==> src/rtl/alu_pkg.sv <==
// Shared encodings for the ALU control decoder and the multiply/divide unit:
// main-decoder op classes, R-type funct values, ALU control codes and FSM states.
package alu_pkg;

  typedef enum logic [1:0] {
    ALUOP_ADD   = 2'b00,
    ALUOP_SUB   = 2'b01,
    ALUOP_RTYPE = 2'b10,
    ALUOP_BAD   = 2'b11
  } aluop_e;

  localparam logic [5:0] F_ADD   = 6'b100000;
  localparam logic [5:0] F_SUB   = 6'b100010;
  localparam logic [5:0] F_AND   = 6'b100100;
  localparam logic [5:0] F_OR    = 6'b100101;
  localparam logic [5:0] F_SLT   = 6'b101010;
  localparam logic [5:0] F_NOR   = 6'b100111;
  localparam logic [5:0] F_MULT  = 6'b011000;
  localparam logic [5:0] F_MULTU = 6'b011001;
  localparam logic [5:0] F_DIV   = 6'b011010;
  localparam logic [5:0] F_DIVU  = 6'b011011;
  localparam logic [5:0] F_MFHI  = 6'b010000;
  localparam logic [5:0] F_MFLO  = 6'b010010;

  localparam logic [3:0] CTL_ADD = 4'b0010;
  localparam logic [3:0] CTL_SUB = 4'b0110;
  localparam logic [3:0] CTL_AND = 4'b0000;
  localparam logic [3:0] CTL_OR  = 4'b0001;
  localparam logic [3:0] CTL_SLT = 4'b0111;
  localparam logic [3:0] CTL_NOR = 4'b1100;
  localparam logic [3:0] CTL_BAD = 4'b1111;

  // Low two funct bits of MULT..DIVU select the operation directly.
  typedef enum logic [1:0] {
    MDU_MULT  = 2'b00,
    MDU_MULTU = 2'b01,
    MDU_DIV   = 2'b10,
    MDU_DIVU  = 2'b11
  } mdu_op_e;

  typedef enum logic [1:0] {
    ST_IDLE = 2'b00,
    ST_BUSY = 2'b01,
    ST_DONE = 2'b10
  } state_e;

  typedef struct packed {
    logic [3:0] ctl;
    logic       illegal;
  } decode_t;

  function automatic logic is_mdu_funct(input logic [5:0] funct);
    return funct[5:2] == F_MULT[5:2];
  endfunction

  function automatic logic is_mf_funct(input logic [5:0] funct);
    return (funct == F_MFHI) || (funct == F_MFLO);
  endfunction

  function automatic decode_t alu_decode(input logic [1:0] alu_op, input logic [5:0] funct);
    decode_t d;
    d.ctl     = CTL_BAD;
    d.illegal = 1'b1;
    case (aluop_e'(alu_op))
      ALUOP_ADD: d = '{ctl: CTL_ADD, illegal: 1'b0};
      ALUOP_SUB: d = '{ctl: CTL_SUB, illegal: 1'b0};
      ALUOP_RTYPE: begin
        case (funct)
          F_ADD:   d = '{ctl: CTL_ADD, illegal: 1'b0};
          F_SUB:   d = '{ctl: CTL_SUB, illegal: 1'b0};
          F_AND:   d = '{ctl: CTL_AND, illegal: 1'b0};
          F_OR:    d = '{ctl: CTL_OR,  illegal: 1'b0};
          F_SLT:   d = '{ctl: CTL_SLT, illegal: 1'b0};
          F_NOR:   d = '{ctl: CTL_NOR, illegal: 1'b0};
          F_MULT, F_MULTU, F_DIV, F_DIVU, F_MFHI, F_MFLO:
                   d = '{ctl: CTL_ADD, illegal: 1'b0};
          default: d = '{ctl: CTL_BAD, illegal: 1'b1};
        endcase
      end
      default: d = '{ctl: CTL_BAD, illegal: 1'b1};
    endcase
    return d;
  endfunction

endpackage

==> src/rtl/mdu_core.sv <==
// Iterative multiply/divide engine: one shift-add or restoring-subtract step per
// cycle on operand magnitudes, with sign correction applied to the final result.
module mdu_core
  import alu_pkg::*;
#(
  parameter int WIDTH = 32
) (
  input  logic             clk,
  input  logic             reset,
  input  logic             i_start,
  input  mdu_op_e          i_op,
  input  logic [WIDTH-1:0] i_a,
  input  logic [WIDTH-1:0] i_b,
  output logic [WIDTH-1:0] o_hi,
  output logic [WIDTH-1:0] o_lo,
  output logic             o_finish
);

  localparam int CNT_W = $clog2(WIDTH + 1);
  localparam logic [CNT_W-1:0] LAST = CNT_W'(WIDTH);

  logic             r_busy;
  logic [CNT_W-1:0] r_count;
  logic             r_div;
  logic             r_neg_q;
  logic             r_neg_r;
  logic             r_b_zero;
  logic [WIDTH-1:0] r_upper;
  logic [WIDTH-1:0] r_lower;
  logic [WIDTH-1:0] r_mb;
  logic [WIDTH-1:0] r_a;

  logic             w_signed;
  logic             w_a_neg;
  logic             w_b_neg;
  logic             w_step;
  logic             w_ge;
  logic [WIDTH-1:0] w_a_mag;
  logic [WIDTH-1:0] w_b_mag;
  logic [WIDTH:0]   w_sum;
  logic [WIDTH:0]   w_shift;
  logic [WIDTH-1:0] w_diff;

  assign w_signed = (i_op == MDU_MULT) || (i_op == MDU_DIV);
  assign w_a_neg  = w_signed && i_a[WIDTH-1];
  assign w_b_neg  = w_signed && i_b[WIDTH-1];
  assign w_a_mag  = w_a_neg ? (~i_a + 1'b1) : i_a;
  assign w_b_mag  = w_b_neg ? (~i_b + 1'b1) : i_b;

  assign o_finish = r_busy && (r_count == LAST);
  assign w_step   = r_busy && !o_finish;

  // Multiply: {upper,lower} holds partial product and unconsumed multiplier bits.
  assign w_sum   = {1'b0, r_upper} + (r_lower[0] ? {1'b0, r_mb} : '0);
  // Divide: upper is the partial remainder, lower shifts dividend out / quotient in.
  assign w_shift = {r_upper, r_lower[WIDTH-1]};
  assign w_ge    = w_shift >= {1'b0, r_mb};
  assign w_diff  = w_shift[WIDTH-1:0] - r_mb;

  // NOTE: clocked state is written with non-blocking '<=' so every register
  // samples pre-edge values regardless of statement order.
  always_ff @(posedge clk) begin
    if (reset) begin
      r_busy  <= 1'b0;
      r_count <= '0;
    end else if (i_start) begin
      r_busy  <= 1'b1;
      r_count <= '0;
    end else if (o_finish) begin
      r_busy  <= 1'b0;
    end else if (r_busy) begin
      r_count <= r_count + CNT_W'(1);
    end
  end

  // NOTE: datapath registers carry no reset; they are always loaded on i_start
  // before anything reads them, and o_hi/o_lo are only captured on o_finish.
  always_ff @(posedge clk) begin
    if (i_start) begin
      r_div    <= (i_op == MDU_DIV) || (i_op == MDU_DIVU);
      r_neg_q  <= w_a_neg ^ w_b_neg;
      r_neg_r  <= w_a_neg;
      r_b_zero <= (i_b == '0);
      r_a      <= i_a;
      r_mb     <= w_b_mag;
      r_upper  <= '0;
      r_lower  <= w_a_mag;
    end else if (w_step) begin
      if (r_div) begin
        r_upper <= w_ge ? w_diff : w_shift[WIDTH-1:0];
        r_lower <= {r_lower[WIDTH-2:0], w_ge};
      end else begin
        r_upper <= w_sum[WIDTH:1];
        r_lower <= {w_sum[0], r_lower[WIDTH-1:1]};
      end
    end
  end

  // NOTE: every combinational output gets a default before any branch, so no
  // path leaves it unassigned and no latch is inferred.
  always_comb begin
    o_hi = '0;
    o_lo = '0;
    if (!r_div) begin
      {o_hi, o_lo} = r_neg_q ? -{r_upper, r_lower} : {r_upper, r_lower};
    end else if (r_b_zero) begin
      o_hi = r_a;
      o_lo = '1;
    end else begin
      o_lo = r_neg_q ? -r_lower : r_lower;
      o_hi = r_neg_r ? -r_upper : r_upper;
    end
  end

endmodule

==> src/rtl/alu_mdu_ctrl.sv <==
// ALU control decoder plus the IDLE/BUSY/DONE sequencer that owns HI/LO and
// stalls the pipeline while the multiply/divide engine is iterating.
module alu_mdu_ctrl
  import alu_pkg::*;
#(
  parameter int WIDTH = 32,
  parameter int CTL_W = 4
) (
  input  logic             clk,
  input  logic             reset,
  input  logic [1:0]       ALUOp,
  input  logic [5:0]       Funct,
  input  logic             start,
  input  logic [WIDTH-1:0] a,
  input  logic [WIDTH-1:0] b,
  output logic [CTL_W-1:0] ALUInput,
  output logic             illegal,
  output logic             stall,
  output logic             done,
  output logic [WIDTH-1:0] hi,
  output logic [WIDTH-1:0] lo,
  output logic [WIDTH-1:0] mdu_result
);

  state_e           r_state;
  state_e           w_state_next;
  logic [WIDTH-1:0] r_hi;
  logic [WIDTH-1:0] r_lo;

  decode_t          w_dec;
  logic             w_rtype;
  logic             w_mdu_op;
  logic             w_mf;
  logic             w_accept;
  logic             w_core_finish;
  logic [WIDTH-1:0] w_core_hi;
  logic [WIDTH-1:0] w_core_lo;

  assign w_dec    = alu_decode(ALUOp, Funct);
  assign ALUInput = CTL_W'(w_dec.ctl);
  assign illegal  = w_dec.illegal;

  assign w_rtype  = (ALUOp == ALUOP_RTYPE);
  assign w_mdu_op = w_rtype && is_mdu_funct(Funct);
  assign w_mf     = w_rtype && is_mf_funct(Funct);

  // A waiting MDU op is taken in DONE too, so back-to-back ops lose no cycle.
  assign w_accept = start && w_mdu_op && (r_state != ST_BUSY);
  assign stall    = !reset && start && (w_mdu_op || w_mf) && (r_state == ST_BUSY);
  assign done     = (r_state == ST_DONE);
  assign hi       = r_hi;
  assign lo       = r_lo;

  mdu_core #(
    .WIDTH(WIDTH)
  ) u_core (
    .clk      (clk),
    .reset    (reset),
    .i_start  (w_accept),
    .i_op     (mdu_op_e'(Funct[1:0])),
    .i_a      (a),
    .i_b      (b),
    .o_hi     (w_core_hi),
    .o_lo     (w_core_lo),
    .o_finish (w_core_finish)
  );

  always_comb begin
    w_state_next = r_state;
    case (r_state)
      ST_IDLE: if (w_accept) w_state_next = ST_BUSY;
      ST_BUSY: if (w_core_finish) w_state_next = ST_DONE;
      ST_DONE: w_state_next = w_accept ? ST_BUSY : ST_IDLE;
      default: w_state_next = ST_IDLE;
    endcase
  end

  always_ff @(posedge clk) begin
    if (reset) begin
      r_state <= ST_IDLE;
    end else begin
      r_state <= w_state_next;
    end
  end

  always_ff @(posedge clk) begin
    if (reset) begin
      r_hi <= '0;
      r_lo <= '0;
    end else if ((r_state == ST_BUSY) && w_core_finish) begin
      r_hi <= w_core_hi;
      r_lo <= w_core_lo;
    end
  end

  always_comb begin
    mdu_result = '0;
    if (w_rtype && (Funct == F_MFHI)) begin
      mdu_result = r_hi;
    end else if (w_rtype && (Funct == F_MFLO)) begin
      mdu_result = r_lo;
    end
  end

endmodule

==> config.mk <==
export PLATFORM = asap7
export DESIGN_NAME = alu_mdu_ctrl
export DESIGN_NICKNAME = d
export VERILOG_FILES = /design/src/rtl/alu_pkg.sv /design/src/rtl/mdu_core.sv /design/src/rtl/alu_mdu_ctrl.sv
export SDC_FILE = /design/constraint.sdc
export NUM_CORES = 1
export LEC_CHECK = 0
export ABC_CLOCK_PERIOD_IN_PS = 1544
export CORE_ASPECT_RATIO = 1.2
export CORE_MARGIN = 2.5
export CORE_UTILIZATION = 51
export CORNER = TC
export CTS_CLUSTER_SIZE = 28
export DETAILED_ROUTE_END_ITERATION = 10
export DONT_BUFFER_PORTS = 1
export MAX_ROUTING_LAYER = M5
export PLACE_DENSITY = 0.69
export SLEW_MARGIN = 20
export SYNTH_ARGS = -nofsm -noshare
export SYNTH_HDL_FRONTEND = slang
export SYNTH_SLANG_ARGS = --single-unit
==> constraint.sdc <==
# times in ps, capacitances in fF
create_clock -name clk -period 1544 [get_ports clk]
set_input_delay 77.2 -clock clk [delete_from_list [all_inputs] [get_ports clk]]
set_output_delay 77.2 -clock clk [all_outputs]
set_load 2 [all_outputs]
==> asap7_excerpts/config.mk <==
# Excerpt of asap7/config.mk
# The design's config.mk overrides what is set with ?=.
export DONT_USE_CELLS          = *x1p*_ASAP7* *xp*_ASAP7*
export DONT_USE_CELLS          += SDF* ICG*
export PLACE_DENSITY ?= 0.60
export MIN_ROUTING_LAYER       ?= M2
export MIN_CLK_ROUTING_LAYER   ?= M4
export MAX_ROUTING_LAYER       ?= M7
==> asap7_excerpts/tech.lef <==
# Excerpt of asap7/lef/asap7_tech_1x_201209.lef
LAYER M1
  TYPE ROUTING ;
  DIRECTION VERTICAL ;
  PITCH 0.036 ;
  WIDTH 0.018 ;
END M1
LAYER M2
  TYPE ROUTING ;
  DIRECTION HORIZONTAL ;
  WIDTH 0.018 ;
  PITCH 0.045 0.036 ;
END M2
LAYER M3
  TYPE ROUTING ;
  DIRECTION VERTICAL ;
  PITCH 0.036 ;
  WIDTH 0.018 ;
END M3
LAYER M4
  TYPE ROUTING ;
  DIRECTION HORIZONTAL ;
  PITCH 0.048 ;
  WIDTH 0.024 ;
END M4
LAYER M5
  TYPE ROUTING ;
  DIRECTION VERTICAL ;
  PITCH 0.048 ;
  WIDTH 0.024 ;
END M5
LAYER M6
  TYPE ROUTING ;
  DIRECTION HORIZONTAL ;
  PITCH 0.064 ;
  WIDTH 0.032 ;
END M6
LAYER M7
  TYPE ROUTING ;
  DIRECTION VERTICAL ;
  PITCH 0.064 ;
  WIDTH 0.032 ;
  TYPE ROUTING ;
  DIRECTION VERTICAL ;
END M7
# Excerpt of asap7/lef/asap7sc7p5t_28_R_1x_220121a.lef
SITE asap7sc7p5t
  CLASS CORE ;
  SIZE 0.054 BY 0.270 ;
END asap7sc7p5t
==> asap7_excerpts/setRC.tcl <==
# Excerpt of asap7/setRC.tcl
# kohm/um and fF/um, for estimates until the routed wires are extracted.
set_layer_rc -layer M2 -resistance 4.62311E-02 -capacitance 1.84542E-01
set_layer_rc -layer M3 -resistance 3.63251E-02 -capacitance 1.53955E-01
set_layer_rc -layer M4 -resistance 2.03083E-02 -capacitance 1.89434E-01
set_layer_rc -layer M5 -resistance 1.93005E-02 -capacitance 1.71593E-01
set_layer_rc -layer M6 -resistance 1.18619E-02 -capacitance 1.76146E-01
set_layer_rc -layer M7 -resistance 1.25311E-02 -capacitance 1.47030E-01
set_wire_rc -signal -resistance 3.23151E-02 -capacitance 1.73323E-01
set_wire_rc -clock -resistance 5.13971E-02 -capacitance 1.44549E-01
==> asap7_excerpts/cells.lib <==
/* An excerpt, not the whole library; the values are those that the flow read. It holds, for a
   selection of cell families, the type with the most instances after synthesis of run 1. It also
   covers part of the worst setup path after synthesis of run 1. Some of that path's arcs have their
   delay table, with only the index points near the path's slews and loads. Of an arc's conditions,
   only those that set its delay on the path are kept. The other tables are samples, cut to their
   first index points. All files have the units and conditions of the first. Everything else is left
   out. */
/* asap7/lib/NLDM/asap7sc7p5t_AO_RVT_TT_nldm_211120.lib.gz */
library (asap7sc7p5t_AO_RVT_TT_nldm_211120) {
  delay_model : table_lookup;
  capacitive_load_unit (1,ff);
  leakage_power_unit : "1pW";
  time_unit : "1ps";
  voltage_unit : "1V";
  input_threshold_pct_fall : 50;
  input_threshold_pct_rise : 50;
  nom_temperature : 25;
  nom_voltage : 0.7;
  output_threshold_pct_fall : 50;
  output_threshold_pct_rise : 50;
  slew_lower_threshold_pct_fall : 10;
  slew_lower_threshold_pct_rise : 10;
  slew_upper_threshold_pct_fall : 90;
  slew_upper_threshold_pct_rise : 90;
  operating_conditions (PVT_0P7V_25C) {
    process : 1;
    temperature : 25;
    voltage : 0.7;
  }
  lu_table_template (delay_template_7x7_x1) {
    variable_1 : input_net_transition;
    variable_2 : total_output_net_capacitance;
  }
  power_lut_template (power_template_7x7_x1) {
    variable_1 : input_transition_time;
    variable_2 : total_output_net_capacitance;
  }
  cell (AO21x1_ASAP7_75t_R) {
    area : 0.08748;
    leakage_power () {
      value : 121.333;
    }
    pin (Y) {
      direction : output;
      function : "(A1 * A2) + (B)";
      timing () {
        related_pin : "A2";
        timing_sense : positive_unate;
        timing_type : combinational;
        cell_fall (delay_template_7x7_x1) {
          index_1 ("20, 40");
          index_2 ("0.72, 1.44, 2.88");
          values ( \
            "23.3386, 26.3504, 31.5679", \
            "28.2761, 31.4172, 36.8163" \
          );
        }
      }
      internal_power () {
        related_pin : "B";
        when : "(!A1 * !A2)";
        rise_power (power_template_7x7_x1) {
          index_1 ("5, 10, 20");
          index_2 ("0.72, 1.44, 2.88");
          values ( \
            "0.101072, 0.105126, 0.108445", \
            "0.096912, 0.100737, 0.104178", \
            "0.092836, 0.0960597, 0.100402" \
          );
        }
      }
    }
    pin (A1) {
      direction : input;
      capacitance : 0.556025;
    }
    pin (A2) {
      direction : input;
      capacitance : 0.57002;
    }
    pin (B) {
      direction : input;
      capacitance : 0.570737;
    }
  }
}
/* asap7/lib/NLDM/asap7sc7p5t_INVBUF_RVT_TT_nldm_220122.lib.gz */
library (asap7sc7p5t_INVBUF_RVT_TT_nldm_211120) {
  cell (BUFx2_ASAP7_75t_R) {
    area : 0.0729;
    leakage_power () {
      value : 136.426;
    }
    pin (Y) {
      direction : output;
      function : "A";
    }
    pin (A) {
      direction : input;
      capacitance : 0.534279;
    }
  }
  cell (INVx1_ASAP7_75t_R) {
    area : 0.04374;
    leakage_power () {
      value : 51.1588;
    }
    pin (Y) {
      direction : output;
      function : "!A";
    }
    pin (A) {
      direction : input;
      capacitance : 0.619928;
    }
  }
}
/* asap7/lib/NLDM/asap7sc7p5t_OA_RVT_TT_nldm_211120.lib.gz */
library (asap7sc7p5t_OA_RVT_TT_nldm_211120) {
  lu_table_template (delay_template_7x7_x1) {
    variable_1 : input_net_transition;
    variable_2 : total_output_net_capacitance;
  }
  cell (OA21x2_ASAP7_75t_R) {
    area : 0.10206;
    pin (Y) {
      direction : output;
      function : "(A1 * B) + (A2 * B)";
      timing () {
        related_pin : "A1";
        timing_sense : positive_unate;
        timing_type : combinational;
        cell_fall (delay_template_7x7_x1) {
          index_1 ("5, 10, 20, 40");
          index_2 ("1.44, 2.88");
          values ( \
            "23.8591, 27.3456", \
            "25.1168, 28.5936", \
            "27.6404, 31.1131", \
            "32.2388, 35.7356" \
          );
        }
      }
    }
    pin (A1) {
      direction : input;
      capacitance : 0.554684;
    }
    pin (A2) {
      direction : input;
      capacitance : 0.584891;
    }
    pin (B) {
      direction : input;
      capacitance : 0.572654;
    }
  }
}
/* asap7/lib/NLDM/asap7sc7p5t_SIMPLE_RVT_TT_nldm_211120.lib.gz */
library (asap7sc7p5t_SIMPLE_RVT_TT_nldm_211120) {
  lu_table_template (delay_template_7x7_x1) {
    variable_1 : input_net_transition;
    variable_2 : total_output_net_capacitance;
  }
  power_lut_template (power_template_7x7_x1) {
    variable_1 : input_transition_time;
    variable_2 : total_output_net_capacitance;
  }
  cell (AND3x1_ASAP7_75t_R) {
    area : 0.08748;
    pin (Y) {
      direction : output;
      function : "(A * B * C)";
      timing () {
        related_pin : "C";
        timing_sense : positive_unate;
        timing_type : combinational;
        cell_fall (delay_template_7x7_x1) {
          index_1 ("10, 20");
          index_2 ("0.72, 1.44");
          values ( \
            "17.0598, 19.7513", \
            "20.4921, 23.1757" \
          );
        }
      }
    }
    pin (A) {
      direction : input;
      capacitance : 0.589755;
    }
    pin (B) {
      direction : input;
      capacitance : 0.553015;
    }
    pin (C) {
      direction : input;
      capacitance : 0.55229;
    }
  }
  cell (FAx1_ASAP7_75t_R) {
    area : 0.20412;
    pin (CON) {
      direction : output;
      function : "(!A * !B) + (!A * !CI) + (!B * !CI)";
      timing () {
        related_pin : "CI";
        timing_sense : negative_unate;
        timing_type : combinational;
        when : "(!A * B)";
        cell_rise (delay_template_7x7_x1) {
          index_1 ("5, 10, 20");
          index_2 ("1.44, 2.88");
          values ( \
            "24.3588, 35.7799", \
            "25.8776, 37.3081", \
            "28.9828, 40.3977" \
          );
        }
      }
    }
    pin (SN) {
      direction : output;
      function : "(A * B * !CI) + (A * !B * CI) + (!A * B * CI) + (!A * !B * !CI)";
    }
    pin (A) {
      direction : input;
      capacitance : 1.82696;
    }
    pin (B) {
      direction : input;
      capacitance : 1.99671;
    }
    pin (CI) {
      direction : input;
      capacitance : 1.49446;
    }
  }
  cell (OR2x2_ASAP7_75t_R) {
    area : 0.08748;
    pin (Y) {
      direction : output;
      function : "(A) + (B)";
      timing () {
        related_pin : "A";
        timing_sense : positive_unate;
        timing_type : combinational;
        cell_fall (delay_template_7x7_x1) {
          index_1 ("20, 40, 80");
          index_2 ("1.44, 2.88");
          values ( \
            "27.2694, 30.695", \
            "31.9169, 35.3714", \
            "38.7276, 42.3863" \
          );
        }
      }
    }
    pin (A) {
      direction : input;
      capacitance : 0.506717;
    }
    pin (B) {
      direction : input;
      capacitance : 0.520764;
    }
  }
  cell (XNOR2x2_ASAP7_75t_R) {
    area : 0.16038;
    leakage_power () {
      value : 236.537;
    }
    pin (Y) {
      direction : output;
      function : "(A * B) + (!A * !B)";
      internal_power () {
        related_pin : "B";
        when : "!A";
        rise_power (power_template_7x7_x1) {
          index_1 ("5, 10, 20");
          index_2 ("1.44, 2.88");
          values ( \
            "0.489691, 0.497529", \
            "0.485732, 0.493245", \
            "0.479902, 0.487415" \
          );
        }
      }
    }
    pin (A) {
      direction : input;
      capacitance : 0.972655;
    }
    pin (B) {
      direction : input;
      capacitance : 0.940348;
    }
  }
}
Cells and area after synthesis of run 1, for the excerpt's cell types
Cells by type: AO21x1 (count 271, total area 23.707 µm²); XNOR2x2 (count 249, total area 39.935 µm²); BUFx2 (count 211, total area 15.382 µm²); INVx1 (count 210, total area 9.185 µm²); AND3x1 (count 120, total area 10.498 µm²); OA21x2 (count 115, total area 11.737 µm²); OR2x2 (count 52, total area 4.549 µm²); FAx1 (count 2, total area 0.408 µm²); other types (31) (count 1240, total area 175.762 µm²); total (count 2470, total area 291.163 µm²).

Worst setup path after synthesis of run 1, arc by arc
Ideal clock, no wire load.

Kind: register to register. Launch clock arrival: 0.0 ps.

Arcs: DFFHQNx1 (arc CLK to QN, edges rise to fall, input slew 0.0 ps, load 1.07 fF, cell delay 46.2 ps, output arrival 46.2 ps); BUFx2 (arc A to Y, edges fall to fall, input slew 21.7 ps, load 7.33 fF, cell delay 35.3 ps, output arrival 81.5 ps); BUFx2 (arc A to Y, edges fall to fall, input slew 28.9 ps, load 7.39 fF, cell delay 37.7 ps, output arrival 119.2 ps); BUFx2 (arc A to Y, edges fall to fall, input slew 29.2 ps, load 5.95 fF, cell delay 35.4 ps, output arrival 154.6 ps); BUFx2 (arc A to Y, edges fall to fall, input slew 24.6 ps, load 6.73 fF, cell delay 35.2 ps, output arrival 189.8 ps); BUFx2 (arc A to Y, edges fall to fall, input slew 27.0 ps, load 7.70 fF, cell delay 37.6 ps, output arrival 227.5 ps); BUFx2 (arc A to Y, edges fall to fall, input slew 30.2 ps, load 6.32 fF, cell delay 36.4 ps, output arrival 263.9 ps); OR2x2 (arc A to Y, edges fall to fall, input slew 25.8 ps, load 1.49 fF, cell delay 28.7 ps, output arrival 292.6 ps); FAx1 (arc CI to CON, edges fall to rise, input slew 12.3 ps, load 1.56 fF, cell delay 27.5 ps, output arrival 320.1 ps); INVx1 (arc A to Y, edges rise to fall, input slew 49.1 ps, load 1.70 fF, cell delay 20.5 ps, output arrival 340.6 ps); AO21x1 (arc A2 to Y, edges fall to fall, input slew 22.7 ps, load 0.53 fF, cell delay 23.2 ps, output arrival 363.8 ps); OA33x2 (arc B2 to Y, edges fall to fall, input slew 9.1 ps, load 1.64 fF, cell delay 38.4 ps, output arrival 402.2 ps); AND3x1 (arc C to Y, edges fall to fall, input slew 17.7 ps, load 1.10 fF, cell delay 21.1 ps, output arrival 423.3 ps); OA21x2 (arc A1 to Y, edges fall to fall, input slew 10.8 ps, load 0.88 fF, cell delay 24.0 ps, output arrival 447.3 ps); OA31x2 (arc A1 to Y, edges fall to fall, input slew 9.5 ps, load 1.95 fF, cell delay 26.7 ps, output arrival 474.0 ps); OA21x2 (arc A1 to Y, edges fall to fall, input slew 15.1 ps, load 1.49 fF, cell delay 26.5 ps, output arrival 500.5 ps); OA222x2 (arc C2 to Y, edges fall to fall, input slew 11.5 ps, load 0.97 fF, cell delay 32.2 ps, output arrival 532.7 ps); XNOR2x2 (arc A to Y, edges fall to rise, input slew 12.0 ps, load 0.44 fF, cell delay 28.5 ps, output arrival 561.2 ps); AO221x1 (arc A2 to Y, edges rise to rise, input slew 8.3 ps, load 0.56 fF, cell delay 26.0 ps, output arrival 587.3 ps).

Arrival time: 587.3 ps. Required time: 1523.6 ps. Path slack: 936.3 ps.

==> reports/summary.txt, run 1 <==
CP max-delay cell = DFFHQNx3
Synthesized Nets = 2547
antenna-violating nets left = 0
final worst path period share = 40.23%
dominant synthesized flop cell = DFFHQNx1
LEAKAGE = 244.6 nW
1st-pass router iterations = 4
final hold viol count = 0
Setup violations, final = 0
count of cell types in the netlist = 39
Crit Path Max Fanout = 63
worst r2r src = u_core.r_lower[0]
setup repair bufs after CTS = 0
Pwr Density = 3417 nW/µm²
Worst Clk Skew = 8.486 ps
first-pass GRT wire length = 12.34 mm
die height = 31.17 µm
top cell type's share of synthesized area = 20.53%
CTS buffer count = 14
Max-cap violations = 0
Clock transition at path regs = 19 ps
Die Area = 835.8 µm²
leading area contributor after synthesis = DFFHQNx1
vias in the first global route = 20140
class of the worst hold path = input port to flip-flop
register bit total from synthesis = 205
critical path arrival = 698 ps
RSZ-0062 raised after global routing = false
Cells after Synth = 2470
worst path required time = 1621 ps
Critical Path End Type = flip-flop
GRT Total Usage = 15.09%
initial core utilization = 51.62%
Async SR Flop Fraction = 0%
fill cell count = 2910
H-Tree Depth = 1
commonest non-fill, non-tap cell in the layout = AO21x1
CTS resizes = 0
via count = 23110
cell area after synthesis = 291.2 µm²
WHS = 6.249 ps
final worst path period need = 621.1 ps
status = finished, final reports clean
wire length per cell = 3.392 µm
Least-Margin Pin Slew = 261.4 ps
Post-route DRC = 0
Clock Latency Late Sink = 86 ps
hpwl dp = 6.422 mm
normalized max-slew margin = 18.33%
FMAX = 1.610 GHz
startpoint types = flip-flop
warning count from the yosys run = 1
sequential fraction of the synthesis area = 20.53%
Max VDD drop = 1.763 mV
Via density = 9.140
hold path start = a[10]
core region area = 564.1 µm²
IO Port Bufs = 0
CTS root buffer = BUFx8
largest net degree at the start of global routing = 98
CTS tree = done
top cells by area, synth = DFFHQNx1, XNOR2x2, AO21x1
nets = 2406
CTS max path bufs = 3
Inserted Diodes = 0
Buf+Inv Stages, Crit Path = 2
crit path kind = flip-flop to flip-flop
GP Congestion = 0.6722
worst r2r dst = u_core.r_upper[29]
grt total ovfl = 0
Layout Utilization = 51.78%
final wirelength = 8.579 mm
1st-iter DRT viols = 658
row count = 96
die width = 26.81 µm
most used cell, CP = OA21x2
hold depth = 1
fraction of layout cells with a size suffix above 1 = 35.90%
area growth from synthesis to layout = 0.3153%
clock tree sinks = 205
Critical Path Max Stage Delay = 120 ps
Reg2Reg Depth = 13
hold path endpoint = u_core.r_lower[10]
flop2flop setup slack = 923 ps
Mean Syn Cell Area = 0.1179 µm²
Fin Setup TNS = 0 ps
cell family with most CP delay = compound AO/OA/AOI/OAI gates
IO Pins = 178
Pwr Total = 997.9 µW
CP cell instances = BUFx3, OR3x1, FAx1, INVx1, OA21x2, OR3x1, AO21x1, AOI21x1, AOI21x1, OA21x2, OA21x2, XNOR2x2, AO222x2
most frequent cells in the layout = AO21x1, XNOR2x2, INVx1
Final Max Slew Viols = 0
[report_power, final]
group	switching, mW	leakage [nW]	internal, mW	total [mW]
clock	0.0661	9.13	0.0749	0.141
sequential	0.0878	46.1	0.202	0.290
combinational	0.247	189	0.320	0.567
[Yosys cell counts (4+ instances only)]
master    instances
OR5x1            15
AOI22x1           6
NAND2x1          97
INVx1           210
DFFHQNx1        205
AND5x1           15
XOR2x2           34
OR4x1            29
OR2x2            52
AO22x1           25
MAJx2            35
AOI211x1         18
OA211x2          62
AOI21x1          40
OR3x1            85
OAI21x1          33
OA31x2            8
NOR2x1          126
OA22x2            7
AND3x1          120
AND4x1           53
AO32x1           30
OAI22x1          35
AO21x1          271
OA21x2          115
AO211x2           4
AO221x1          84
AO31x2            6
OA222x2           7
AND2x2          168
AO222x2           4
XNOR2x2         249
BUFx2           211
[worst max path at each step]
stage | cells past startpoint | end | slack [ps] | from
after floorplan | 18 | u_core.r_upper[27] | 936 | u_core.r_lower[0]
after global placement | 13 | u_core.r_upper[27] | 917 | u_core.r_lower[0]
after detailed placement | 13 | u_core.r_upper[27] | 915 | u_core.r_lower[0]
after CTS | 13 | u_core.r_upper[29] | 913 | u_core.r_lower[0]
after global routing | 13 | u_core.r_upper[29] | 908 | u_core.r_lower[0]
final | 13 | u_core.r_upper[29] | 923 | u_core.r_lower[0]
[routing by layer]
metal | GRT usage, % | up-vias | wire, µm
M1 | - | 8415 | -
M2 | 23.81 | 12870 | 2893
M3 | 26.00 | 1617 | 4423
M4 | 2.767 | 209 | 880
M5 | 3.120 | 0 | 382
M6 | - | 0 | 0
M7 | - | - | 0
[flip-flops by register name, summed over array words and instances, names as in the netlist]
register,count
u_core.r_div,1
r_state,2
u_core.r_busy,1
hi,32
u_core.r_lower,32
u_core.r_a,32
u_core.r_b_zero,1
u_core.r_neg_r,1
u_core.r_neg_q,1
u_core.r_upper,32
lo,32
u_core.r_mb,32
u_core.r_count,6
[logic make-up (layout without fill, tap and decap cells)]
kind of cell | Yosys count | after routing | synth area share [%]
and+or+nand+nor | 763 | 763 | 23.71
AOI/OAI and AO/OA | 761 | 761 | 30.02
buffers and inverters | 421 | 288 | 8.438
xor gates and xnor gates | 283 | 283 | 15.59
DFF | 205 | 205 | 20.53
adders and majority gates | 37 | 37 | 1.718
[cell type report]
class | count | area, µm² | share of cell area (%)
well taps | 192 | 5.599 | 1.917
repair buffers | 54 | 4.257 | 1.458
multi-input cells | 1844 | 206.8 | 70.81
clock inverters | 6 | 1.137 | 0.3894
clock buffers | 18 | 5.220 | 1.787
flip-flops and latches | 205 | 59.85 | 20.49
inverters | 210 | 9.200 | 3.150
[what timing repair did]
item                                   CTS  global route
setup endpoints to repair                0             0
hold buffers                            39             1
endpoints found under the hold margin   39             1
[per-stage QoR]
| step | setup WS (ps) | cells | cell area [µm²] |
|---|---|---|---|
| after global routing | 907.6 | 2529 | 292.1 |
| final | 922.9 | 2529 | 292.1 |
| after CTS | 912.8 | 2528 | 292.0 |
| after floorplan | 936.3 | 2470 | 291.2 |
| after detailed placement | 915.0 | 2465 | 282.8 |
| after global placement | 916.7 | 2465 | 282.8 |
(Power assumes the default switching activity.)
==> inputs of run 2 (changes only) <==
- ABC_CLOCK_PERIOD_IN_PS: 1544 -> 570
- PLACE_DENSITY: 0.69 -> 0.71
- clock period: 1544 -> 570 ps (I/O delays scaled with it)
==> run 2 against run 1 <==
Compared with the run above: cell area rose by 5.9%; utilization increased by 3.0 points; worst hold slack got worse by 2.0 ps; sequential share of layout area fell by 1.1 points; total power grew to 2.8 times the previous value; via count rose by 4.0%; critical endpoint is now u_core.r_upper[30]; combinational power grew to 3.0 times the previous value; critical path depth fell by 2; clock skew increased by 2.1 ps; clock-buffer cell count did not move.
==> reports/summary.txt, run 2 (synthesized netlist as in run 1, its figures left out) <==
Placed Area = 288.8 µm²
wire length per cell = 3.183 µm
1st-pass router iterations = 4
Critical Path End Type = flip-flop
nets = 2623
Crit Path Max Fanout = 52
H-Tree Depth = 1
IO Port Bufs = 0
final wirelength = 8.737 mm
final hold viol count = 0
worst path required time = 648 ps
LEAKAGE = 265.7 nW
startpoint types = flip-flop
CTS root buffer = BUFx8
status = finished, final reports clean
placed cells = 2528
Non-Filler Instances = 2745
antenna-violating nets left = 0
Max-cap violations = 0
fraction of layout cells with a size suffix above 1 = 41.32%
class of the worst hold path = input port to flip-flop
Setup violations, final = 0
CTS tree = done
commonest non-fill, non-tap cell in the layout = AO21x1
area growth from synthesis to layout = 6.209%
row count = 96
via count = 24040
IO Pins = 178
most frequent cells in the layout = AO21x1, XNOR2x2, INVx1
die height = 31.17 µm
crit path kind = flip-flop to flip-flop
Via density = 8.758
Clock transition at path regs = 19 ps
largest net degree at the start of global routing = 92
final worst path period share = 90.74%
die width = 26.81 µm
Clock Latency Late Sink = 87 ps
Post-route DRC = 0
Pwr Total = 2.775 mW
1st-iter DRT viols = 577
GP Congestion = 0.7106
RSZ-0062 raised after global routing = false
FMAX = 1.933 GHz
CTS buffer count = 13
Inserted Diodes = 0
Least-Margin Pin Slew = 319.1 ps
Die Area = 835.8 µm²
normalized max-slew margin = 0.2895%
Pwr Density = 8975 nW/µm²
grt total ovfl = 0
CTS max path bufs = 3
Final Max Slew Viols = 0
clock tree sinks = 205
critical path arrival = 595 ps
Worst Clk Skew = 10.60 ps
initial core utilization = 51.62%
Fin Setup TNS = 0 ps
final worst path period need = 517.2 ps
core region area = 564.1 µm²
setup repair bufs after CTS = 0
Max VDD drop = 6.087 mV
hpwl dp = 6.444 mm
vias in the first global route = 21150
GRT Total Usage = 15.41%
Design Area, Final = 309.2 µm²
first-pass GRT wire length = 12.64 mm
run 2: layout make-up:
class | count | area [µm²]
Timing Repair Buffer | 272 | 21.53
Fill cell | 2916 | 254.8
Tap cell | 192 | 5.599
Clock buffer | 18 | 5.322
Inverter | 210 | 9.200
Multi-Input combinational cell | 1844 | 206.8
Sequential cell | 205 | 59.85
Clock inverter | 4 | 0.9185
run 2: metrics by stage:
| step | utilization [%] | setup slack [ps] | hold WS (ps) |
|---|---|---|---|
| 2_1_floorplan | - | 3.168 | 36.70 |
| 3_3_place_gp | 51.20 | 35.02 | 36.06 |
| 3_5_place_dp | 51.20 | 33.17 | 36.30 |
| 4_1_cts | 54.82 | 68.36 | 0.2281 |
| 5_1_grt | 54.82 | 46.98 | 0.8659 |
| 6_report | 54.82 | 52.76 | 4.263 |
run 2: worst max-delay path, stage by stage (launching register included):
cell and delay, ps:
DFFHQNx3 95, BUFx6f 41, NOR2x1 38, XNOR2x2 41
AO32x1 35, AND2x2 25, AOI22x1 22, AO21x1 37
OA211x2 38, OA22x2 25, XNOR2x2 35, AO222x2 38
run 2: what timing repair did:
action	CTS	global route
setup endpoints to repair	0	0
gates resized for setup	0	0
hold buffers	195	0
endpoints found under the hold margin	153	0
run 2: worst paths after layout:
| kind | startpoint | end | slack, ps | depth (start not counted) |
|---|---|---|---|---|
| setup / recovery | u_core.r_lower[0] | u_core.r_upper[30] | 53 | 11 |
| hold / removal | b[12] | u_core.r_mb[12] | 4 | 5 |
| setup reg to reg | u_core.r_lower[0] | u_core.r_upper[30] | 53 | 11 |
| hold reg to reg | u_core.r_lower[24] | u_core.r_lower[24] | 65 | 1 |
run 2: report_power, final:
part           internal, mW  switching (mW)
sequential            0.546           0.133
combinational         0.927           0.789
clock                 0.206           0.174
run 2: metal layers:
| layer | wire length (µm) | up-vias | global-route usage (%) |
|---|---|---|---|
| M7 | 0 | - | - |
| M3 | 4553 | 1785 | 26.69 |
| M6 | 0 | 0 | - |
| M4 | 969 | 208 | 2.458 |
| M2 | 2870 | 13200 | 24.64 |
| M1 | - | 8849 | - |
| M5 | 343 | 0 | 3.007 |
==> inputs of run 3 (changes only) <==
- CORE_UTILIZATION: 51 -> 59
- CTS_CLUSTER_SIZE: 28 -> 10
- PLACE_DENSITY: 0.71 -> 0.8
==> run 3 against run 2 <==
Compared with the run above: first-iteration DRC count up 17%; final cell count up 1.9%; total power up 5.4%; clock power up 37%; utilization up 10 points; critical path type unchanged; critical endpoint unchanged; largest cell class unchanged.
==> reports/summary.txt, run 3 (synthesized netlist as in run 1, its figures left out) <==
status = finished, final reports clean
startpoint types = flip-flop
via count = 24660
CTS root buffer = BUFx8
Placed Area = 288.8 µm²
first-pass GRT wire length = 12.38 mm
Pwr Density = 9286 nW/µm²
Clock power frac = 17.7%
hpwl dp = 6.288 mm
Max VDD drop = 3.654 mV
CTS tree = done
Least-Margin Pin Slew = 236.6 ps
grt total ovfl = 0
CTS resizes = 0
core region area = 485.3 µm²
class of the worst hold path = input port to flip-flop
Via density = 8.820
crit path from = u_core.r_lower[0]
final hold viol count = 0
Clock Latency Late Sink = 96 ps
CTS buffer count = 24
Post-route DRC = 0
Crit Path Max Fanout = 64
final worst path period need = 523.1 ps
Switching Fraction = 38.01%
1st-pass router iterations = 5
worst r2r src = u_core.r_lower[0]
most frequent cells in the layout = AO21x1, BUFx2, XNOR2x2
FMAX = 1.912 GHz
hold path start = b[14]
die width = 25.28 µm
row count = 89
Die Area = 741.6 µm²
fraction of layout cells with a size suffix above 1 = 42.78%
Clock transition at path regs = 13 ps
1st-iter DRT viols = 677
Pwr Total = 2.926 mW
area growth from synthesis to layout = 8.212%
CTS max path bufs = 3
Max-cap violations = 0
GRT Total Usage = 16.80%
final wirelength = 8.461 mm
Worst Clk Skew = 10.41 ps
Inserted Diodes = 0
H-Tree Depth = 1
worst path required time = 653 ps
Combinational Power Share = 58.5%
clock tree sinks = 205
initial core utilization = 60.00%
LEAKAGE = 274.3 nW
final worst path period share = 91.78%
nets = 2677
Fin Setup TNS = 0 ps
die height = 29.34 µm
Setup violations, final = 0
vias in the first global route = 21740
fill cell count = 2462
crit path kind = flip-flop to flip-flop
Critical Path End Type = flip-flop
antenna-violating nets left = 0
power share of the sequential group = 23.8%
IO Port Bufs = 0
Final Max Slew Viols = 0
normalized max-slew margin = 26.08%
GP Congestion = 0.7077
critical path arrival = 607 ps
Sw Pwr = 1.112 mW
wire length per cell = 3.026 µm
Internal = 1.813 mW
RSZ-0062 raised after global routing = false
IO Pins = 178
commonest non-fill, non-tap cell in the layout = AO21x1
setup repair bufs after CTS = 0
Design Area, Final = 315.1 µm²
largest net degree at the start of global routing = 89
[run 3: changes by cell type in the layout (fill, tap and decap cells not counted)]
cell	before	now
CKINVDCx6p67	1	0
BUFx2	196	251
INVx8	1	0
BUFx3	68	75
CKINVDCx5p33	1	0
BUFx24	3	1
BUFx6f	8	5
BUFx16f	10	22
INVx5	1	0
[run 3: cell type report]
cell class | count | area, µm² | area share [%]
multi-input cells | 1844 | 206.8 | 65.64
flip-flops and latches | 205 | 59.85 | 19.00
repair buffers | 315 | 24.68 | 7.834
clock buffers | 44 | 9.331 | 2.962
inverters | 210 | 9.200 | 2.920
well taps | 178 | 5.190 | 1.647
[run 3: repair_timing]
| action | CTS | global route |
|---|---|---|
| endpoints found under the setup margin | 0 | 0 |
| hold endpoints to repair | 155 | 1 |
| hold buffers | 232 | 1 |
[run 3: worst paths after layout]
| kind | slack, ps | endpoint | depth (start not counted) |
|---|---|---|---|
| setup / recovery | 47 | u_core.r_upper[30] | 10 |
| hold / removal | 2 | u_core.r_mb[14] | 4 |
| setup reg to reg | 47 | u_core.r_upper[30] | 10 |
| hold reg to reg | 65 | u_core.r_lower[24] | 1 |
[run 3: worst max-delay path, cell delays in order, from the launching register on]
cell and delay [ps]:
DFFHQNx3 92, BUFx6f 43, OR5x1 70, AO33x2 45
OA211x2 36, AO31x2 21, AO21x1 27, OA211x2 37
OA22x2 29, XNOR2x2 26, AO222x2 38
[run 3: power by group through the flow]
stage / sequential, mW / combinational [mW] / clock (mW)
CTS: 0.692 / 1.69 / 0.516
finish: 0.696 / 1.71 / 0.519
floorplan: 0.617 / 1.54 / 0
global placement: 0.700 / 1.61 / 0
detailed placement: 0.702 / 1.63 / 0
global route: 0.700 / 1.76 / 0.532
[run 3: metrics by stage]
step                      setup WS (ps)  instances  hold WS, ps  utilization, %
after floorplan                   3.168       2470        36.70               -
after global routing              49.37       2796       0.5263           64.92
final                             46.86       2796        2.190           64.92
after CTS                         66.73       2795      0.08629           64.91
after detailed placement          32.49       2519        36.52           59.50
after global placement            34.81       2519        36.22           59.50
[run 3: per-layer routing]
| layer | wire [µm] | track usage [%] | share of wire (%) | vias to the layer above |
|---|---|---|---|---|
| M2 | 2642 | 26.41 | 31 | 13300 |
| M1 | - | - | - | 8967 |
| M3 | 4312 | 28.63 | 51 | 2095 |
| M4 | 1100 | 3.285 | 13 | 302 |
| M5 | 405 | 3.801 | 4.8 | 0 |
| M7 | 0 | - | 0 | - |
| M6 | 0 | - | 0 | 0 |
